<file path="src/rtl/stump_mem_if.sv">
`default_nettype none
// ============================================================================
// Module   : stump_mem_if
// Brief    : Stump memory bus interface: one req/ack transaction per control
//            strobe, holds IR/MDR, stalls control until completion.
//            Optional bus timeout abort enabled by STUMP_MEM_TIMEOUT_EN.
// Revision : 1.0 - initial release
// ============================================================================
module stump_mem_if #(
    parameter int TIMEOUT_CYCLES = 16
) (
    input  logic        clk,
    input  logic        rst,
    input  logic        fetch,
    input  logic        memory,
    input  logic        mem_ren,
    input  logic        mem_wen,
    input  logic [15:0] addr,
    input  logic [15:0] wdata,
    output logic        bus_req,
    output logic        bus_we,
    output logic [15:0] bus_addr,
    output logic [15:0] bus_wdata,
    input  logic [15:0] bus_rdata,
    input  logic        bus_ack,
    output logic [15:0] ir,
    output logic [15:0] mdr,
    output logic        stall,
    output logic        bus_err
);

    typedef enum logic [0:0] {
        IDLE = 1'b0,
        BUSY = 1'b1
    } state_t;

    localparam logic [7:0] c_TO_LAST = 8'(TIMEOUT_CYCLES - 1);

    if ((TIMEOUT_CYCLES < 2) || (TIMEOUT_CYCLES > 255)) begin : g_param_check
        $error("stump_mem_if: TIMEOUT_CYCLES must be in 2..255");
    end

    state_t      r_state;
    logic        r_bus_req;
    logic        r_bus_we;
    logic [15:0] r_bus_addr;
    logic [15:0] r_bus_wdata;
    logic        r_to_ir;
    logic [15:0] r_ir;
    logic [15:0] r_mdr;
    logic        w_strobe;
    logic        w_timeout;

    assign w_strobe = mem_ren | mem_wen;

`ifdef STUMP_MEM_TIMEOUT_EN
    logic [7:0] r_cnt;
    logic       r_bus_err;

    // An ack in the same cycle as the last allowed cycle still completes normally.
    assign w_timeout = (r_state == BUSY) && !bus_ack && (r_cnt == c_TO_LAST);
    assign bus_err   = r_bus_err;
`else
    assign w_timeout = 1'b0;
    assign bus_err   = 1'b0;
`endif

    always_ff @(posedge clk or posedge rst) begin
        if (rst) begin
            r_state     <= IDLE;
            r_bus_req   <= 1'b0;
            r_bus_we    <= 1'b0;
            r_bus_addr  <= 16'h0000;
            r_bus_wdata <= 16'h0000;
            r_to_ir     <= 1'b0;
            r_ir        <= 16'h0000;
            r_mdr       <= 16'h0000;
`ifdef STUMP_MEM_TIMEOUT_EN
            r_cnt       <= 8'd0;
            r_bus_err   <= 1'b0;
`endif
        end else begin
            case (r_state)
                IDLE: begin
                    if (w_strobe) begin
                        r_state     <= BUSY;
                        r_bus_req   <= 1'b1;
                        r_bus_we    <= mem_wen;
                        r_bus_addr  <= addr;
                        r_bus_wdata <= wdata;
                        r_to_ir     <= fetch;
`ifdef STUMP_MEM_TIMEOUT_EN
                        r_cnt       <= 8'd0;
`endif
                    end
                end
                BUSY: begin
                    if (bus_ack) begin
                        r_state   <= IDLE;
                        r_bus_req <= 1'b0;
                        if (!r_bus_we) begin
                            if (r_to_ir) r_ir  <= bus_rdata;
                            else         r_mdr <= bus_rdata;
                        end
                    end
`ifdef STUMP_MEM_TIMEOUT_EN
                    else if (w_timeout) begin
                        r_state   <= IDLE;
                        r_bus_req <= 1'b0;
                        r_bus_err <= 1'b1;
                        if (!r_bus_we) begin
                            if (r_to_ir) r_ir  <= 16'h0000;
                            else         r_mdr <= 16'h0000;
                        end
                    end else begin
                        r_cnt <= r_cnt + 8'd1;
                    end
`endif
                end
                default: r_state <= IDLE;
            endcase
        end
    end

    // Stall drops in the completing (or aborting) cycle so control advances on that edge.
    always_comb begin
        stall = 1'b0;
        if (r_state == IDLE) stall = w_strobe;
        else                 stall = !bus_ack && !w_timeout;
    end

    // memory is informational: kind is fully decided by fetch.
    logic w_unused;
    assign w_unused = memory;

    assign bus_req   = r_bus_req;
    assign bus_we    = r_bus_we;
    assign bus_addr  = r_bus_addr;
    assign bus_wdata = r_bus_wdata;
    assign ir        = r_ir;
    assign mdr       = r_mdr;

endmodule
`default_nettype wire

</file>
<file path="config.mk">
export PLATFORM = ihp-sg13g2
export DESIGN_NAME = stump_mem_if
export DESIGN_NICKNAME = d
export VERILOG_FILES = /design/src/rtl/stump_mem_if.sv
export SDC_FILE = /design/constraint.sdc
export NUM_CORES = 1
export LEC_CHECK = 0
export CORE_MARGIN = 18
export CORE_UTILIZATION = 54
export DETAILED_ROUTE_END_ITERATION = 7
export DONT_BUFFER_PORTS = 1
export MAX_ROUTING_LAYER = Metal4
export PLACE_DENSITY = 0.77
export SLEW_MARGIN = 10
export SYNTH_ARGS = -nofsm -noshare
export SYNTH_HDL_FRONTEND = slang
export SYNTH_SLANG_ARGS = --single-unit
</file>
<file path="constraint.sdc">
create_clock -name clk -period 1.95 [get_ports clk]
set_clock_uncertainty 0.1 [all_clocks]
set_input_delay 0.39 -clock clk [delete_from_list [all_inputs] [get_ports clk]]
set_output_delay 0.39 -clock clk [all_outputs]
set_load 0.005 [all_outputs]
</file>
---- Word-level counts from Yosys, hierarchy flattened ----
Index checks and enable logic that the tools add are counted.
cells by class
  bitwise logic cells ..................... 4
  reductions and logical operators ........ 5
  eq/ne operators ......................... 2
  mux-type cells .......................... 7
operator list
  kind                                  count
  4-bit AND reduction                   2
  1-bit two-way mux                     5
  2-bit != test, second input constant  2
  1-bit case mux with 2 select lines    2
  2-bit AND reduction                   2
  1-bit inverter                        3
  1-bit zero test                       1
  1-bit bitwise OR                      1
storage, ports and cells
  bits in registers ....................... 68
  output and inout port bits .............. 68
  bits of input ports ..................... 55

---- Longest topological paths before layout ----
Gate-level depths: netlist of the first run.
  depth after elaboration ................. 3
  mapped depth ............................ 4
  gate-level depth less buffers ........... 3

---- Worst setup path before layout of the first run ----
OpenSTA, ideal clock, no wires.
  kind .................................... input to register
  start ................................... input bus_ack
  end ..................................... register r_ir[0] (netlist: ir[0])
  slack ................................... 0.739 ns
  data arrival time ....................... 0.989 ns
  path buffers ............................ 1
  stages on the path ...................... 4
  path through ............................ nand2_2 > nor3_2 > buf_8 > mux2_1
on the way
  cells in the longest elaborated chain, start to end .. 1
ends and longest elaborated chain
  element                        RTL line  RTL
  start: declaration             25        input logic bus_ack,
  4-bit AND reduction (no line)  n/a
  end signal: assignment         102       if (r_to_ir) r_ir <= bus_rdata;
  end: declaration               49        logic [15:0] r_ir;
Every way passes these cells.
A chain may end at the register's enable or synchronous reset.

---- Worst setup path after layout of the first run ----
  start ................................... register r_state
  end ..................................... register r_mdr[4] (netlist: mdr[4])
on the way
  cells in the longest elaborated chain, start to end .. 1
ends and longest elaborated chain
  element                        RTL line  RTL
  start: declaration             43        state_t r_state;
  start signal: assignment       70        r_state <= IDLE;
  start signal: assignment       86        r_state <= BUSY;
  start signal: assignment       99        r_state <= IDLE;
  4-bit AND reduction (no line)  n/a
  end signal: assignment         103       else r_mdr <= bus_rdata;
  end: declaration               50        logic [15:0] r_mdr;
Every way passes these cells.

==> flow_metrics.tcl, run 1 <==
set metrics [dict create \
    cts.clk_slew.worst_paths_ns 0.03 \
    period_minus_slack_ns 1.32 \
    worstPathMaxFanout 8 \
    power_frac_clock_pct 24.2 \
    ys_ff_latch 68 \
    postCtsSetupRepairBufs 0 \
    startpoint "r_state" \
    antenna_cells 0 \
    max_cap_viol_count 0 \
    core_area_um2 8490 \
    ctsRootBufferMaster "buf_4" \
    seq_area_frac_synth_pct 69.9 \
    status "complete, but fails checks" \
    violations "max-fanout violations" \
    cp-end-kind "flip-flop" \
    dp_hpwl_um 7010 \
    ff2ff_setup_slack_ns 0.63 \
    htreeDepth 4 \
    critPathCapture "mdr[4]" \
    grt_max_degree 17 \
    clock_path_buffers 2 \
    p_leak_nw 240 \
    crit_arrival_ns 1.43 \
    postCtsHoldBufs 0 \
    rows 24 \
    first_pass_iters 3 \
    min_path_type "in2reg" \
    numCtsBuffers 17 \
    clock_sinks 68 \
    final_cell_mix "dfrbpq_1 (68), mux2_1 (53), inv_1 (17), buf_8 (17)" \
    drv_fanout 1 \
    post_drt_wl_per_cell_um 44.2 \
    cts_tree "built" \
    drt_iter0_markers 80 \
    io-pin-count 123 \
    gr-total-overflow 0 \
    wl_um 8760 \
    grt_pass1_wl_um 13000 \
    via_per_inst 6.83 \
    post_cts_resized 0 \
    grt_pass1_vias 1510 \
    nets 243 \
    r2r_start "r_state" \
    clk_latency_ns 0.33 \
    finalHoldViolations 0 \
    rsz0062_at_grt "false" \
    initial_utilization_pct 56.1 \
    layout_commonest_cell "dfrbpq_1" \
    gp_congestion 0.739 \
    syn_inst 156 \
    powerDensity_nw_per_um2 788 \
    slew_viol_final 0 \
    worstReg2RegEnd "mdr[4]" \
    setup_viol 0 \
    layout-drive-gt1-share_pct 20.2 \
    die-area_um2 16900 \
    wl_metal4_um 9 \
    syn_avg_cell_area_um2 30.6 \
    fin_crit_sh_pct 67.8 \
    path_class "reg2reg" \
    ys_types 17 \
    netlist_area_um2 4770 \
    die_h_um 130 \
    antenna_left 0 \
    required_ns 2.06 \
    comb_power_share_pct 9.5 \
    drc 0 \
    switching_share_pct 18.0 \
    rr_worst_depth 4 \
    area_growth_pct 11.7 \
    ir_drop_v 0.0128 \
    dp_slack_ns 0.476 \
    tightest_slew_ns 0.325 \
    antenna_found_initial 0 \
    grt_usage_pct 10.4 \
    wl_metal2_um 4800 \
    tapCellCount 0 \
    p_int_mw 3.44 \
    fp.dieW_um 130 \
    relSlewSlack_pct 87.0 \
    syn_nets 211 \
    setup_tns_ns 0 \
    fmax_ghz 0.756 \
    io_buffers 0 \
    wl_metal3_um 3940 \
    fin_ws_ns 0.627 \
    seq_power_share_pct 66.2 \
    vias 1353 \
    start_kind "flip-flop" \
    synth_warnings 1 \
    p_switching_mw 0.755 \
]
==> flip-flops by register name (all words and copies together) (netlist names) <==
signal     count
bus_we         1
ir            16
bus_req        1
r_state        1
bus_addr      16
bus_wdata     16
mdr           16
r_to_ir        1
==> Yosys cell counts <==
master | instances | area, um2
a21oi_1 | 1 | 9.07
a22oi_1 | 1 | 10.8
buf_1 | 1 | 7.26
buf_2 | 3 | 27.2
buf_8 | 2 | 47.2
dfrbpq_1 | 68 | 3330
inv_1 | 5 | 27.2
mux2_1 | 53 | 962
mux2_2 | 12 | 240
nand2_2 | 1 | 10.9
nand2b_1 | 1 | 9.07
nor2_1 | 1 | 7.26
nor2_2 | 1 | 10.9
nor3_1 | 1 | 9.07
nor3_2 | 2 | 32.7
o21ai_1 | 2 | 18.1
tielo | 1 | 7.26
==> worst max-delay path, cell delays in order, from the launching register on <==
cell,delay (ns)
dfrbpq_1,0.26
nand2_2,0.10
nor3_2,0.23
buf_1,0.27
mux2_2,0.23
==> area by class of cell <==
class                      count  area (um2)
fill                         380        3170
sequential                    68        3330
inverter                       5        27.2
clock inverter                12        65.3
tie                            1        7.26
clock buffer                  17         392
timing repair buffer          19         181
multi-input combinational     76        1320
==> how the worst min path moves through the flow <==
stage                  start           end  slack [ns]  depth (start not counted)
floorplan            bus_req       bus_req        0.19                          2
global placement     bus_req       bus_req        0.22                          2
detailed placement     ir[7]         ir[7]        0.23                          1
CTS                  mem_wen        bus_we        0.06                          2
global route        wdata[6]  bus_wdata[6]        0.04                          1
finish               mem_wen        bus_we        0.08                          2
==> per-layer routing <==
layer / up-vias / share of wire [%] / global-route usage [%]
Metal1: 685 / - / -
Metal2: 666 / 55 / 18.4
Metal3: 2 / 45 / 12.1
Metal4: 0 / 0.10 / 0
Metal5: - / 0 / -
==> power by group through the flow <==
stage | clock network (mW) | logic, mW | registers, mW
after global routing | 1.10 | 0.438 | 2.83
after CTS | 1.04 | 0.406 | 2.80
final | 1.02 | 0.401 | 2.78
after detailed placement | 0 | 0.400 | 2.81
after floorplan | 0 | 0.350 | 2.68
after global placement | 0 | 0.382 | 2.80
==> metrics by stage <==
step / total power, mW / cell area [um2] / hold slack [ns] / std cells / utilization [%]
detailed placement: 3.21 / 4870 / 0.229 / 169 / 57.3
global placement: 3.18 / 4870 / 0.220 / 169 / 57.3
global route: 4.37 / 5320 / 0.0428 / 198 / 62.7
floorplan: 3.03 / 4770 / 0.192 / 156 / -
finish: 4.20 / 5320 / 0.0768 / 198 / 62.7
CTS: 4.24 / 5320 / 0.0635 / 198 / 62.7
==> logic make-up after synthesis <==
logic type	after synthesis	share of synthesized area, %
DFF	68	69.9
AOI/OAI and AO/OA	4	0.799
other	1	0.152
muxes	65	25.2
buffers and inverters	11	2.28
and+or+nand+nor	7	1.67
Note: power is estimated with default switching activity, not from simulation.
==> run 2: changes to the inputs <==
CORE_UTILIZATION = 56   (was 54)
PLACE_DENSITY = 0.76   (was 0.77)
clock period = 1.3 ns   (was 1.95 ns; I/O delays follow)
==> flow_metrics.tcl, run 2 (same netlist as run 1, synthesis figures left out) <==
set metrics [dict create \
    area_growth_pct 31.7 \
    drt_iter0_markers 101 \
    via_per_inst 6.23 \
    ir_drop_v 0.0142 \
    clk_latency_ns 0.33 \
    fmax_ghz 0.805 \
    seq_power_share_pct 64.8 \
    fp.dieW_um 128 \
    initial_utilization_pct 57.3 \
    path_class "reg2out" \
    vias 1620 \
    crit_arrival_ns 0.88 \
    relSlewSlack_pct 89.5 \
    dp_slack_ns 0.145 \
    p_switching_mw 1.21 \
    final_cell_mix "dfrbpq_1 (68), dlygate4sd3_1 (56), mux2_1 (53), buf_8 (17)" \
    io-pin-count 123 \
    cp-end-kind "primary output" \
    start_kind "flip-flop" \
    required_ns 0.94 \
    cts.clk_slew.worst_paths_ns 0.03 \
    rows 24 \
    clock_sinks 68 \
    fin_ws_ns 0.0584 \
    powerDensity_nw_per_um2 1030 \
    antenna_found_initial 0 \
    power_frac_clock_pct 23.7 \
    seqCellArea_um2 3330 \
    io_buffers 0 \
    switching_share_pct 18.7 \
    die-area_um2 16400 \
    tapCellCount 0 \
    path_cells "buf_1 -> nor3_1 -> a21oi_2" \
    p_leak_nw 191 \
    place_area_um2 4900 \
    nets 305 \
    antenna_cells 0 \
    grt_pass1_wl_um 14500 \
    htreeDepth 4 \
    comb_power_share_pct 11.4 \
    max_cap_viol_count 0 \
    die_h_um 128 \
    multi_input_area_um2 1320 \
    slew_viol_final 0 \
    critPathSlowestCell "dfrbpq_1" \
    worstPathMaxFanout 6 \
    layout-drive-gt1-share_pct 16.9 \
    fillCellCount 291 \
    tightest_slew_ns 0.262 \
    antenna_left 0 \
    cts_tree "built" \
    postCtsSetupRepairBufs 0 \
    layout_commonest_cell "dfrbpq_1" \
    ctsRootBufferMaster "buf_4" \
    clock_path_buffers 2 \
    grt_pass1_vias 1720 \
    numCtsBuffers 17 \
    setup_viol 0 \
    core_area_um2 8320 \
    grt_usage_pct 12.4 \
    dp_hpwl_um 7440 \
    fin_crit_sh_pct 95.5 \
    slowest_delay_ns 0.18 \
    final_area_um2 6280 \
    wl_um 10400 \
    gr-total-overflow 0 \
    period_minus_slack_ns 1.24 \
    violations "max-fanout violations" \
    first_pass_iters 4 \
    finalHoldViolations 0 \
    post_drt_wl_per_cell_um 40.1 \
    grt_max_degree 17 \
    drc 0 \
    drv_fanout 1 \
    min_path_type "in2reg" \
    status "complete, but fails checks" \
    p_int_mw 5.26 \
    gp_congestion 0.760 \
]
[run 2: cell count changes in the layout (fill, tap and decap cells not counted), sizes merged]
cell	before	now
buf	36	42
dlygate4sd3	0	56
[run 2: what timing repair did]
item	in CTS	in global routing
resized for setup	0	1
endpoints found under the hold margin	68	5
endpoints found under the setup margin	0	1
hold buffers	52	4
[run 2: worst paths after layout]
path                       slack [ns]            to  cells after the start  startpoint
setup / recovery                 0.06         stall                      3     r_state
hold / removal                   0.08        mdr[5]                      3     bus_ack
setup reg to reg                 0.12       r_state                      4     r_state
hold reg to reg                  0.24         ir[4]                      1       ir[4]
max in group asynchronous        0.26       mdr[13]                      4         rst
min in group asynchronous        0.41  bus_wdata[3]                      2         rst
[run 2: through the flow]
stage               util, %  TNS (ns)  cells  total power [mW]  hold WS [ns]
global route           75.5  -0.00211    260              6.71        0.0479
finish                 75.5         0    260              6.47        0.0772
detailed placement     58.9         0    175              4.83         0.229
global placement       58.9         0    175              4.77         0.230
floorplan                 -         0    156              4.54         0.192
CTS                    74.6         0    256              6.46       0.00764
[run 2: worst max-delay path: cells and delay by family, from the launching register on]
kind / cells / cell delay, ns
DFF: 1 / 0.18
and+or+nand+nor: 1 / 0.16
buffers and inverters: 1 / 0.13
AOI/OAI and AO/OA: 1 / 0.08
[run 2: cell type report]
type                    count  area share [%]
flip-flops and latches     68            53.1
multi-input cells          76            21.1
repair buffers             81            18.0
clock inverters            12            1.04
clock buffers              17            6.24
tie cells                   1           0.116
inverters                   5           0.463
[run 2: power groups by stage]
stage / clock, mW / sequential, mW / combinational, mW
6_report: 1.54 / 4.20 / 0.741
2_1_floorplan: 0 / 4.01 / 0.525
3_3_place_gp: 0 / 4.20 / 0.572
4_1_cts: 1.54 / 4.20 / 0.717
5_1_grt: 1.65 / 4.27 / 0.789
3_5_place_dp: 0 / 4.22 / 0.605
[run 2: per-layer routing]
metal   vias to the layer above  track usage, %  wire (um)
Metal1                      804               -          -
Metal2                      788            23.8       6010
Metal3                       28            12.8       4310
Metal4                        0           0.235        124
Metal5                        -               -          0
==> run 3: changes to the inputs <==
clock period = 1.33 ns   (was 1.3 ns; I/O delays follow)
==> flow_metrics.tcl, run 3 (same netlist as run 1, synthesis figures left out) <==
set metrics [dict create \
    clock_path_buffers 2 \
    rows 24 \
    grt_pass1_wl_um 15000 \
    htreeDepth 4 \
    antenna_left 0 \
    die_h_um 128 \
    vias 1576 \
    gp_congestion 0.761 \
    wl_um 10300 \
    p_switching_mw 1.18 \
    grt_usage_pct 12.5 \
    setup_viol 0 \
    finalHoldViolations 0 \
    tightest_slew_ns 0.248 \
    period_minus_slack_ns 1.23 \
    rr_worst_depth 4 \
    die-area_um2 16400 \
    ctsRootBufferMaster "buf_4" \
    fin_ws_ns 0.0978 \
    fin_crit_sh_pct 92.6 \
    numCtsBuffers 17 \
    powerDensity_nw_per_um2 1020 \
    p_int_mw 5.14 \
    violations "max-fanout violations" \
    drv_fanout 1 \
    io_buffers 0 \
    dp_hpwl_um 7350 \
    final_cell_mix "dfrbpq_1 (68), mux2_1 (53), dlygate4sd3_1 (52), buf_8 (18), inv_1 (16)" \
    postCtsSetupRepairBufs 0 \
    worstReg2RegEnd "mdr[9]" \
    postCtsHoldBufs 51 \
    via_per_inst 6.20 \
    relSlewSlack_pct 90.1 \
    min_path_type "in2reg" \
    drc 0 \
    critPathCapture "bus_addr[4]" \
    status "complete, but fails checks" \
    antenna_found_initial 0 \
    comb_power_share_pct 11.3 \
    dp_slack_ns 0.115 \
    fmax_ghz 0.812 \
    path_class "in2reg" \
    io-pin-count 123 \
    max_cap_viol_count 0 \
    drt_iter0_markers 79 \
    switching_share_pct 18.6 \
    fp.dieW_um 128 \
    rsz0062_at_grt "false" \
    layout-drive-gt1-share_pct 17.3 \
    antenna_cells 0 \
    utilization_pct 74.8 \
    slew_viol_final 0 \
    layout_commonest_cell "dfrbpq_1" \
    area_growth_pct 30.5 \
    setup_tns_ns 0 \
    cts_tree "built" \
    cp-end-kind "flip-flop" \
    first_pass_iters 4 \
    post_cts_resized 0 \
    gr-total-overflow 0 \
    post_drt_wl_per_cell_um 40.4 \
    clock_sinks 68 \
    ff2ff_setup_slack_ns 0.11 \
    core_area_um2 8320 \
    worst_hold_slack_ns 0.0197 \
    nets 299 \
    grt_pass1_vias 1731 \
    hold_depth 2 \
    seq_power_share_pct 64.9 \
    ir_drop_v 0.00571 \
    power_frac_clock_pct 23.7 \
    grt_max_degree 17 \
    clk_latency_ns 0.33 \
    initial_utilization_pct 57.3 \
    cts.clk_slew.worst_paths_ns 0.03 \
    p_leak_nw 197 \
    final_cells 254 \
    crit_arrival_ns 1.34 \
    start_kind "primary input" \
    worstPathMaxFanout 7 \
    startpoint "mem_wen" \
    required_ns 1.44 \
    placedCellCount 173 \
    tapCellCount 0 \
    r2r_start "r_state" \
]
run 3: cell count changes in the layout (fill, tap and decap cells not counted):
cell	before	now
dlygate4sd3_1	56	52
buf_1	16	13
buf_2	8	6
buf_4	1	3
a21oi_1	0	1
a21oi_2	1	0
buf_8	17	18
run 3: routing by layer:
metal | wire length, um | global-route usage (%) | part of all wire [%] | vias to the layer above
Metal1 | - | - | - | 793
Metal2 | 6080 | 25.5 | 59 | 771
Metal4 | 91 | 0 | 0.89 | 0
Metal5 | 0 | - | 0 | -
Metal3 | 4080 | 12.2 | 40 | 12
run 3: worst min path at each step:
stage / end / slack, ns / start
5_1_grt: bus_wdata[1] / 0.007 / rst
3_3_place_gp: bus_req / 0.23 / bus_req
2_1_floorplan: bus_req / 0.19 / bus_req
3_5_place_dp: ir[9] / 0.23 / ir[9]
4_1_cts: bus_req / 0.003 / mem_ren
6_report: bus_req / 0.02 / mem_ren
run 3: critical path, stage by stage:
cell           delay, ns
dlygate4sd3_1       0.37
nor2_1              0.06
nor2_2              0.20
buf_1               0.24
mux2_1              0.21
run 3: area by class of cell:
| type | instances | area [um2] |
|---|---|---|
| Sequential cell | 68 | 3330 |
| Fill cell | 287 | 2100 |
| Multi-Input combinational cell | 76 | 1320 |
| Timing Repair Buffer | 75 | 1070 |
| Clock buffer | 17 | 392 |
| Clock inverter | 12 | 65.3 |
| Inverter | 5 | 29.0 |
| Tie cell | 1 | 7.26 |
run 3: power groups by stage:
stage | Combinational (mW) | Clock [mW] | Sequential, mW
after floorplan | 0.513 | 0 | 3.92
after global placement | 0.564 | 0 | 4.10
after detailed placement | 0.600 | 0 | 4.13
after CTS | 0.702 | 1.52 | 4.11
after global routing | 0.768 | 1.62 | 4.18
final | 0.715 | 1.50 | 4.10
run 3: per-stage QoR:
stage               cell area [um2]  power, mW
floorplan                      4770       4.43
global placement               4910       4.67
detailed placement             4910       4.73
CTS                            6200       6.33
global route                   6220       6.56
finish                         6220       6.31
